===== config.mk =====
export PLATFORM = ihp-sg13g2
export DESIGN_NAME = rsa_block_sequencer
export DESIGN_NICKNAME = d
export VERILOG_FILES = /design/src/rtl/rsa_block_sequencer.sv
export SDC_FILE = /design/constraint.sdc
export NUM_CORES = 1
export LEC_CHECK = 0
export BUFFER_PORTS_ARGS = -buffer_cell sg13g2_buf_4
export CORE_AREA = 18 18 528 531
export CTS_BUF_LIST = sg13g2_buf_4 sg13g2_buf_8
export CTS_CLUSTER_DIAMETER = 40
export DETAILED_ROUTE_END_ITERATION = 6
export DIE_AREA = 0 0 546 549
export PLACE_DENSITY = 0.52
export SYNTH_ARGS = -nofsm -noshare
export SYNTH_HDL_FRONTEND = slang
export SYNTH_SLANG_ARGS = --single-unit

===== constraint.sdc =====
create_clock -name clk -period 1.8 [get_ports clk]
set_clock_uncertainty 0.15 [all_clocks]
set_input_delay 0.18 -clock clk [delete_from_list [all_inputs] [get_ports clk]]
set_output_delay 0.18 -clock clk [all_outputs]
set_load 0.05 [all_outputs]

===== src/rtl/rsa_block_sequencer.sv =====
// Sequences one RSA decryption batch: fetch d and n, then read c[k], run the core, and write m[k] back in place.
// Optional watchdog on every wait state is enabled with `define RSA_SEQ_TIMEOUT_EN.
module rsa_block_sequencer #(
  parameter int          DATA_W     = 256,
  parameter int          ADDR_W     = 32,
  parameter int unsigned BASE_ADDR  = 0,
  parameter int          NUM_BLOCKS = 38,
  parameter int          CNT_W      = 6
) (
  input  logic              clk,
  input  logic              reset,
  input  logic              avm_m0_waitrequest,
  output logic [ADDR_W-1:0] avm_m0_address,
  output logic              avm_m0_read,
  output logic              avm_m0_write,
  input  logic [DATA_W-1:0] avm_m0_readdata,
  output logic [DATA_W-1:0] avm_m0_writedata,
  input  logic              avm_m0_readdatavalid,
  output logic              avs_s0_waitrequest,
  input  logic              avs_s0_address,
  input  logic              avs_s0_read,
  input  logic              avs_s0_write,
  output logic [7:0]        avs_s0_readdata,
  input  logic [7:0]        avs_s0_writedata,
  output logic              core_start,
  output logic [DATA_W-1:0] core_d,
  output logic [DATA_W-1:0] core_n,
  output logic [DATA_W-1:0] core_c,
  input  logic [DATA_W-1:0] core_m,
  input  logic              core_done
);

  typedef enum logic [3:0] {
    S_IDLE, S_RD_D_REQ, S_RD_D_WAIT, S_RD_N_REQ, S_RD_N_WAIT,
    S_RD_C_REQ, S_RD_C_WAIT, S_CORE_GO, S_CORE_WAIT, S_WR_M
  } state_t;

  localparam logic [CNT_W-1:0] LAST_IDX = CNT_W'(NUM_BLOCKS - 1);

  state_t           state;
  logic [CNT_W-1:0] index;
  logic             done_q;
  logic             err_q;
  logic             start;
  logic             wd_expire;
  logic             unused;

  // Ciphertext word k sits one 32-byte line per index above d and n; wraps modulo 2^ADDR_W.
  function automatic logic [ADDR_W-1:0] c_addr(input logic [CNT_W-1:0] idx);
    return ADDR_W'(BASE_ADDR) + ADDR_W'(64) + (ADDR_W'(idx) << 5);
  endfunction

  assign start              = avs_s0_write && !avs_s0_address && avs_s0_writedata[0];
  assign avs_s0_waitrequest = 1'b0;
  assign unused             = ^{avs_s0_read, avs_s0_writedata[7:1]};

  always_comb begin
    avs_s0_readdata = 8'(index);
    if (!avs_s0_address)
      avs_s0_readdata = (state != S_IDLE) ? 8'hFF : {6'b0, err_q, done_q};
  end

`ifdef RSA_SEQ_TIMEOUT_EN
  logic [15:0] wdog;
  state_t      state_d;
  logic        in_wait;

  assign in_wait   = (state == S_RD_D_WAIT) || (state == S_RD_N_WAIT) ||
                     (state == S_RD_C_WAIT) || (state == S_CORE_WAIT);
  assign wd_expire = in_wait && (wdog == 16'hFFFF);

  // Comparing against last cycle's state makes any transition reload the count.
  always_ff @(posedge clk or negedge reset) begin
    if (!reset) begin
      wdog    <= 16'h0;
      state_d <= S_IDLE;
    end else begin
      state_d <= state;
      if (state != state_d) wdog <= 16'h0;
      else if (in_wait)     wdog <= wdog + 16'd1;
    end
  end
`else
  assign wd_expire = 1'b0;
  assign err_q     = 1'b0;
`endif

  // NOTE: state registers use non-blocking assignments so every branch sees pre-edge values.
  always_ff @(posedge clk or negedge reset) begin
    if (!reset) begin
      state            <= S_IDLE;
      index            <= '0;
      done_q           <= 1'b0;
`ifdef RSA_SEQ_TIMEOUT_EN
      err_q            <= 1'b0;
`endif
      avm_m0_address   <= '0;
      avm_m0_read      <= 1'b0;
      avm_m0_write     <= 1'b0;
      avm_m0_writedata <= '0;
      core_start       <= 1'b0;
      core_d           <= '0;
      core_n           <= '0;
      core_c           <= '0;
    end else begin
      core_start <= 1'b0;
      if (wd_expire) begin
        avm_m0_read  <= 1'b0;
        avm_m0_write <= 1'b0;
        state        <= S_IDLE;
`ifdef RSA_SEQ_TIMEOUT_EN
        err_q        <= 1'b1;
`endif
      end else begin
        case (state)
          S_IDLE: if (start) begin
            done_q         <= 1'b0;
`ifdef RSA_SEQ_TIMEOUT_EN
            err_q          <= 1'b0;
`endif
            index          <= '0;
            avm_m0_read    <= 1'b1;
            avm_m0_address <= ADDR_W'(BASE_ADDR);
            state          <= S_RD_D_REQ;
          end
          S_RD_D_REQ: if (!avm_m0_waitrequest) begin
            avm_m0_read <= 1'b0;
            state       <= S_RD_D_WAIT;
          end
          S_RD_D_WAIT: if (avm_m0_readdatavalid) begin
            core_d         <= avm_m0_readdata;
            avm_m0_read    <= 1'b1;
            avm_m0_address <= ADDR_W'(BASE_ADDR) + ADDR_W'(32);
            state          <= S_RD_N_REQ;
          end
          S_RD_N_REQ: if (!avm_m0_waitrequest) begin
            avm_m0_read <= 1'b0;
            state       <= S_RD_N_WAIT;
          end
          S_RD_N_WAIT: if (avm_m0_readdatavalid) begin
            core_n         <= avm_m0_readdata;
            avm_m0_read    <= 1'b1;
            avm_m0_address <= c_addr(index);
            state          <= S_RD_C_REQ;
          end
          S_RD_C_REQ: if (!avm_m0_waitrequest) begin
            avm_m0_read <= 1'b0;
            state       <= S_RD_C_WAIT;
          end
          S_RD_C_WAIT: if (avm_m0_readdatavalid) begin
            core_c     <= avm_m0_readdata;
            core_start <= 1'b1;
            state      <= S_CORE_GO;
          end
          S_CORE_GO: state <= S_CORE_WAIT;
          S_CORE_WAIT: if (core_done) begin
            avm_m0_writedata <= core_m;
            avm_m0_write     <= 1'b1;
            state            <= S_WR_M;
          end
          // The address register still holds c[index], so plaintext lands in place.
          S_WR_M: if (!avm_m0_waitrequest) begin
            avm_m0_write <= 1'b0;
            if (index == LAST_IDX) begin
              done_q <= 1'b1;
              state  <= S_IDLE;
            end else begin
              index          <= index + CNT_W'(1);
              avm_m0_read    <= 1'b1;
              avm_m0_address <= c_addr(index + CNT_W'(1));
              state          <= S_RD_C_REQ;
            end
          end
          default: state <= S_IDLE;
        endcase
      end
    end
  end

endmodule


[After elaboration in Yosys (flattened, before gate mapping)]
Index checks and enable logic that the tools add are counted.
Word-level totals
  register bits after elaboration: 1070
  output and inout bits: 1068
Cells by class
  equality and inequality tests: 23
  reductions and logical operators: 21
  muxes and demuxes: 37
  $add $sub $neg: 3
Operator list (number)
  two-way mux 32 bit: 5
  one-hot mux 32 bit (4 select lines): 1
  one-hot mux 4 bit (10 select lines): 1
  two-way mux 4 bit: 9
  adder 7 x 11 -> 12 bit (first input constant): 2
  != test 2 bit (second input constant): 12
  two-way mux 6 bit: 3
  == test 4 x 3 -> 1 bit (second input constant): 4
  two-way mux 8 bit: 2
  one-hot mux 6 bit (2 select lines): 1
  AND reduction 6 bit: 2
  nonzero test 4 bit: 3
  two-way mux 1 bit: 11
  AND reduction 9 bit: 1
  == test 4 x 2 -> 1 bit (second input constant): 2
  == test 4 bit (second input constant): 2
  AND reduction 2 bit: 4
  AND reduction 4 bit: 2
  adder 6 x 1 -> 6 bit (second input constant): 1
  == test 6 bit (second input constant): 1
  == test 4 x 1 -> 1 bit (second input constant): 1
  zero test 4 bit: 1
  one-hot mux 1 bit (2 select lines): 2
  one-hot mux 1 bit (4 select lines): 1
  other kinds (8): 10

[Longest topological paths before layout]
Gate-level depths: netlist of run 1.
  depth after elaboration: 5
  mapped depth: 9
  depth with buffers taken out: 6

[Worst setup path before layout of run 1]
No wires, ideal clock.
  kind: register to output
  from: reg state[1]
  to: out avs_s0_readdata[7]
  cell stages (with the launch flop): 6
  path buffers: 3
  path slack: 0.418 ns
  arrival: 1.052 ns
  data required time: 1.470 ns
  cell sequence: dfrbpq_1 -> buf_16 -> buf_16 -> nor4_2 -> nor2_1 -> buf_1
Between the ends
  longest elaborated chain between the ends: 3
RTL lines
  start: declaration: RTL line 40  | state_t state;
  start signal: assignment: RTL line 91  | state <= S_IDLE;
  start signal: assignment: RTL line 110  | state <= S_IDLE;
  start signal: assignment: RTL line 124  | state <= S_RD_D_REQ;
  nonzero test 4 bit: RTL line 60  | avs_s0_readdata = (state != S_IDLE) ? 8'hFF : {6'b0, err_q, done_q};
  two-way mux 8 bit: RTL line 60
  two-way mux 8 bit: RTL line 59  | if (!avs_s0_address)
  end: declaration: RTL line 23  | output logic [7:0] avs_s0_readdata,
No other way between the ends.

[Worst setup path in the final report of run 1]
Ends and elaborated chain as after synthesis.

==> key figures, run 1 <==
Run status
  • Status: finished, violations left
  • Failing checks: fanout limit

Pwr
  • Seq pwr share: 42.1%
  • Comb power frac: 38.4%
  • Clock Power Share: 19.5%
  • Sw Share: 33.8%
  • Power Dens Cells: 1010 nW/um^2
  • Max rail drop VDD: 0.0293 V
  • Psw: 41.1 mW
  • Leakage: 10100 nW
  • Internal: 80.3 mW

Flow run
  • Max-cap violation count: 0

Timing
  • Measured slew at the worst slew-check pin: 0.315 ns
  • Crit path time final: 1.73 ns
  • Fin. Hold Viols: 0
  • Worst hold margin: 0.131 ns
  • Fin. max-slew vios: 0
  • Max-fanout violation count: 1
  • F_max: 577 MHz
  • Setup ws final: 0.0683 ns
  • Final setup violation count: 0
  • RSZ-0062 raised after global routing: true
  • Worst slew margin: 87.4%
  • Final period utilization: 96.2%

Route
  • Detailed Routing Iterations Pass 1: 4
  • Total number of vias: 31.1k
  • Average wire per standard cell: 50.3 um
  • Via density: 5.65
  • Routed WL: 277000 um
  • DRT iter0 DRCs: 1568
  • Routed Antenna Nets: 0
  • DR DRC count: 0

Yosys
  • Netlist Area Pre-Place: 73100 sq um
  • Cell count after synthesis: 2382
  • Synth Warn #: 1
  • Synth Register Bits: 1045
  • Sequential share of the synthesized area: 70.0%
  • Top-area cell type share of the netlist area: 70.0%
  • Avg Cell Area, Syn: 30.7 sq um
  • Post-synth top area cell: dfrbpq_1
  • Ys flop type: dfrbpq_1
  • Synth unique cells: 38
  • Area contributors post-synth: dfrbpq_1, mux2_1, buf_4, buf_2, buf_1

Global routing
  • Largest net degree at the start of global routing: 17
  • Number of global-route vias before repair: 34.0k
  • Total grt overflow: 0
  • Total track usage: 11.2%
  • First-pass GRT wire length: 356000 um
  • Antenna violations before repair: 15

Clock tree
  • Clk pin slew, worst setup/hold paths: 0.03 ns
  • CTS Buf Count: 313
  • Clk root buf: buf_8
  • Clk sinks: 1045
  • Clk buf depth: 4
  • Worst skew pair latency: 0.48 ns
  • CTS tree: done
  • CTS H-Tree Depth: 6

Cells and area
  • Synth-to-layout area growth: 64.6%
  • Fraction of layout cells with a size suffix above 1: 39.5%
  • Nets@finish: 5861
  • Layout fillers: 14.1k
  • # diodes: 0

Floorplanning
  • Die Y: 549 um
  • Tapcell Cnt: 0
  • Area of the die: 300000 sq um
  • Num rows: 135
  • Initial Utilization: 28.1%
  • Core ar.: 260000 sq um
  • Ports: 1596
  • Die width: 546 um

Placed design
  • Pre-CTS setup slack: -0.0223 ns
  • Port buffer count: 1561
  • HPWL Detailed: 225000 um
  • Placer congestion estimate: 0.646

Worst setup path
  • CP max stage delay: 0.19 ns
  • Most used cell, CP: buf_8
  • CP cell instances: buf_8 > nor4_2 > buf_2 > buf_1 > buf_8 > buf_8 > nor2_2 > buf_8
  • Critical path data arrival time: 1.40 ns
  • CP required: 1.47 ns
  • Slowest cell on crit path: dfrbpq_2
  • CP max FO: 3
  • Setup crit start kind: register
  • Crit path capture type: primary output
  • CP Class: reg -> out

Worst hold path
  • Worst Hold Class: in -> reg
[routing by layer]
| metal | up-vias | wire (um) | part of all wire [%] | GRT usage, % |
|---|---|---|---|---|
| Metal1 | 15400 | - | - | - |
| Metal2 | 15200 | 120000 | 43 | 21.6 |
| Metal3 | 474 | 151000 | 55 | 22.7 |
| Metal4 | 55 | 4730 | 1.7 | 0.234 |
| Metal5 | - | 1350 | 0.49 | 0.165 |
[worst paths after layout]
path	startpoint	end	slack [ns]	depth (start not counted)
min in group asynchronous	reset	core_c[129]	0.33	3
max in group asynchronous	reset	avm_m0_writedata[45]	0.57	5
max reg2reg	state[1]	avm_m0_address[10]	0.10	15
min reg2reg	avm_m0_address[6]	avm_m0_address[6]	0.14	2
min	core_m[215]	avm_m0_writedata[215]	0.13	3
max	state[1]	avs_s0_readdata[7]	0.07	8
[worst max-delay path, delay by kind of cell, from the launching register on]
kind,cells,cell delay (ns)
AND/OR/NAND/NOR,2,0.22
flip-flops,1,0.19
buffers and inverters,6,0.51
[final cells by class]
| type | count | area [sq um] | share of cell area [%] |
|---|---|---|---|
| clock inverter | 113 | 875 | 0.727 |
| multi-input combinational | 1153 | 19900 | 16.5 |
| clock buffer | 369 | 8700 | 7.23 |
| timing repair buffer | 2780 | 39400 | 32.7 |
| sequential | 1045 | 51200 | 42.5 |
| inverter | 14 | 85.3 | 0.0709 |
| tie | 26 | 189 | 0.157 |
[power groups by stage]
stage | Clock (mW) | Combinational (mW) | Sequential [mW]
floorplan | 0 | 8.28 | 67.1
global placement | 0 | 45.3 | 51.0
detailed placement | 0 | 45.2 | 51.1
CTS | 23.7 | 46.4 | 51.1
global route | 24.9 | 48.3 | 51.9
finish | 23.7 | 46.6 | 51.1
[placed cells by master, fill, tap and decap left out, drive strengths merged]
| cell | instances |
|---|---|
| nand4 | 3 |
| and2 | 4 |
| a21oi | 20 |
| nor4 | 6 |
| buf | 2388 |
| nor2 | 19 |
| xor2 | 1 |
| inv | 127 |
| nand2 | 9 |
| dfrbpq | 1045 |
| nand3 | 10 |
| nand3b | 1 |
| dlygate4sd3 | 761 |
| nor3 | 6 |
| xnor2 | 3 |
| mux2 | 1024 |
| or2 | 2 |
| a21o | 5 |
| a22oi | 3 |
| o21ai | 23 |
| tielo | 26 |
| nor2b | 3 |
| or3 | 2 |
| nand2b | 9 |
[cell usage after synthesis, drive strengths merged, types with 2 or more instances]
master / count
nand2: 9
or3: 2
nand3: 10
nor2: 19
inv: 14
nor3: 6
mux2: 1024
dfrbpq: 1045
nand4: 3
nor4: 6
a22oi: 3
nor2b: 3
buf: 169
and2: 4
a21oi: 20
a21o: 5
o21ai: 23
xnor2: 3
nand2b: 9
or2: 2
[kinds of logic after synthesis]
| family | after synthesis | synth area share, % |
|---|---|---|
| multiplexers | 1024 | 25.4 |
| AND/OR/NAND/NOR | 74 | 0.978 |
| other | 1 | 0.00993 |
| buffers and inverters | 183 | 2.83 |
| AO/OA/AOI/OAI | 51 | 0.680 |
| flip-flops | 1045 | 70.0 |
| XOR/XNOR | 4 | 0.0794 |
[timing repair]
item / in CTS / in global routing
gates resized for setup: 28 / 12
setup endpoints to repair: 17 / 84
endpoints found under the hold margin: 1056 / 464
setup buffers: 17 / 7
pin swaps: 3 / 4
hold buffers: 572 / 189
[flip-flops by register name (all words and copies together), names as in the netlist]
register	flops
avm_m0_address	7
avm_m0_read	1
avm_m0_write	1
avm_m0_writedata	256
core_c	256
core_d	256
core_n	256
core_start	1
done_q	1
index	6
state	4
[stage by stage]
stage / utilization, % / setup TNS (ns) / power [mW] / area [sq um] / cells
6_report: 46.3 / 0 / 121 / 120000 / 5500
5_1_grt: 46.3 / -1.01 / 125 / 120000 / 5500
4_1_cts: 45.0 / -0.288 / 121 / 117000 / 5305
3_5_place_dp: 37.6 / -0.119 / 96.3 / 97900 / 4234
3_3_place_gp: 37.6 / -0.494 / 96.3 / 97900 / 4233
2_1_floorplan: - / 0 / 75.4 / 73300 / 2407
(Power assumes the default switching activity.)
==> run 2, diff against run 1 <==
Settings changed: CORE_AREA 18 18 528 531 to 18 18 533 536, CTS_BUF_LIST sg13g2_buf_4 sg13g2_buf_8 to unset, DIE_AREA 0 0 546 549 to 0 0 551 554, PLACE_DENSITY 0.52 to 0.51.
==> key figures, run 2 (synthesis gave the netlist of run 1 again) <==
Run status
  • Status: finished, violations left
  • Failing checks: fanout limit

Clock tree
  • CTS H-Tree Depth: 6
  • CTS Buf Count: 309
  • Clk root buf: buf_16
  • CTS tree: done
  • Clk buf depth: 4
  • Worst skew pair latency: 0.43 ns
  • Clk sinks: 1045
  • Clk pin slew, worst setup/hold paths: 0.02 ns

Global routing
  • Total grt overflow: 0
  • Number of global-route vias before repair: 33.8k
  • Total track usage: 11.2%
  • Largest net degree at the start of global routing: 17
  • Antenna violations before repair: 18
  • First-pass GRT wire length: 359000 um

Floorplanning
  • Initial Utilization: 27.6%
  • Num rows: 136
  • Die Y: 554 um
  • Tapcell Cnt: 0
  • Ports: 1596
  • Die width: 551 um
  • Core ar.: 265000 sq um
  • Area of the die: 305000 sq um

Worst setup path
  • CP max FO: 5
  • Crit path capture type: primary output
  • R2R cell count: 7
  • CP required: 1.47 ns
  • CP Class: reg -> out
  • Setup crit start kind: register
  • Critical path data arrival time: 1.36 ns

Timing
  • Final period utilization: 94.0%
  • Worst hold margin: 0.145 ns
  • Max-fanout violation count: 1
  • Crit path time final: 1.69 ns
  • Fin. Hold Viols: 0
  • Measured slew at the worst slew-check pin: 0.386 ns
  • Final setup violation count: 0
  • RSZ-0062 raised after global routing: true
  • F_max: 591 MHz
  • Worst slew margin: 84.6%
  • Fin. max-slew vios: 0

Placed design
  • HPWL Detailed: 230000 um
  • Post-DP Area: 98000 sq um
  • Port buffer count: 1561
  • Placer congestion estimate: 0.667

Cells and area
  • Fraction of layout cells with a size suffix above 1: 41.2%
  • Area occupied by multi-input gates: 19900 sq um
  • Synth-to-layout area growth: 69.4%
  • Commonest non-fill, non-tap cell in the layout: buf_4
  • Nets@finish: 5598
  • Layout fillers: 14.2k
  • Commonest non-fill, non-tap cells in the layout: buf_4, dfrbpq_1, mux2_1, dlygate4sd3_1, buf_16
  • Final instance area: 124000 sq um
  • Register area: 51200 sq um

Pwr
  • Power Dens Cells: 1110 nW/um^2
  • Leakage: 10300 nW
  • Max rail drop VDD: 0.0323 V
  • Total Power: 137 mW

Route
  • Routed length on Metal2: 119000 um
  • DRT iter0 DRCs: 1303
  • Metal3 wire length: 152000 um
  • Detailed Routing Iterations Pass 1: 5
  • Via density: 5.61
  • Total number of vias: 29.5k
  • WL Metal4: 2020 um
  • Average wire per standard cell: 52.3 um
  • Routed Antenna Nets: 0
  • Routed WL: 274000 um
  • DR DRC count: 0

Worst hold path
  • Hold Path Stages: 2
  • Worst Hold Class: reg -> reg

Flow run
  • Max-cap violation count: 0
## run 2: through the flow
step / TNS (ns) / setup WS [ns] / std cells / util [%]
floorplan: 0 / 0.418 / 2407 / -
global placement: 0 / 0.0946 / 4228 / 37.0
detailed placement: 0 / 0.121 / 4228 / 37.0
CTS: 0 / 0.00225 / 5245 / 46.8
global route: -0.447 / -0.0902 / 5253 / 46.8
finish: 0 / 0.109 / 5253 / 46.8
## run 2: power breakdown
group          switching (mW)  internal (mW)
Combinational            28.0           18.1
Clock                    10.7           29.2
Sequential               4.68           46.5
Total                    43.4           93.8
## run 2: worst max-delay path, stage by stage, from the launching register on
cell and delay (ns):
dfrbpq_2 0.20, buf_8 0.08, nor4_2 0.19, nor2b_2 0.25
a21oi_2 0.08, buf_8 0.12
## run 2: final cells by class
class | count | area share (%)
clock buffers | 371 | 13.1
tie cells | 26 | 0.152
multi-input cells | 1153 | 16.1
inverters | 14 | 0.0689
clock inverters | 121 | 0.687
diodes | 2 | 0.00879
flip-flops and latches | 1045 | 41.3
repair buffers | 2521 | 28.6
## run 2: timing repair
| action | in CTS | in global routing |
|---|---|---|
| gates resized for setup | 22 | 0 |
| pin swaps | 1 | 1 |
| setup buffers | 4 | 3 |
| hold endpoints to repair | 1081 | 3 |
| setup endpoints to repair | 8 | 6 |
| hold buffers | 521 | 3 |
## run 2: final timing paths
check,start,end,slack (ns)
setup / recovery,state[3],avs_s0_readdata[3],0.11
hold / removal,avm_m0_address[5],avm_m0_address[5],0.14
setup reg to reg,state[1],core_c[4],0.15
hold reg to reg,avm_m0_address[5],avm_m0_address[5],0.14
max in group asynchronous,reset,core_n[249],0.55
min in group asynchronous,reset,avm_m0_writedata[97],0.36
## run 2: routing by layer
metal	GRT usage, %	share of wire (%)
Metal2	21.9	43
Metal3	22.5	55
Metal4	0.194	0.74
Metal5	0.137	0.40
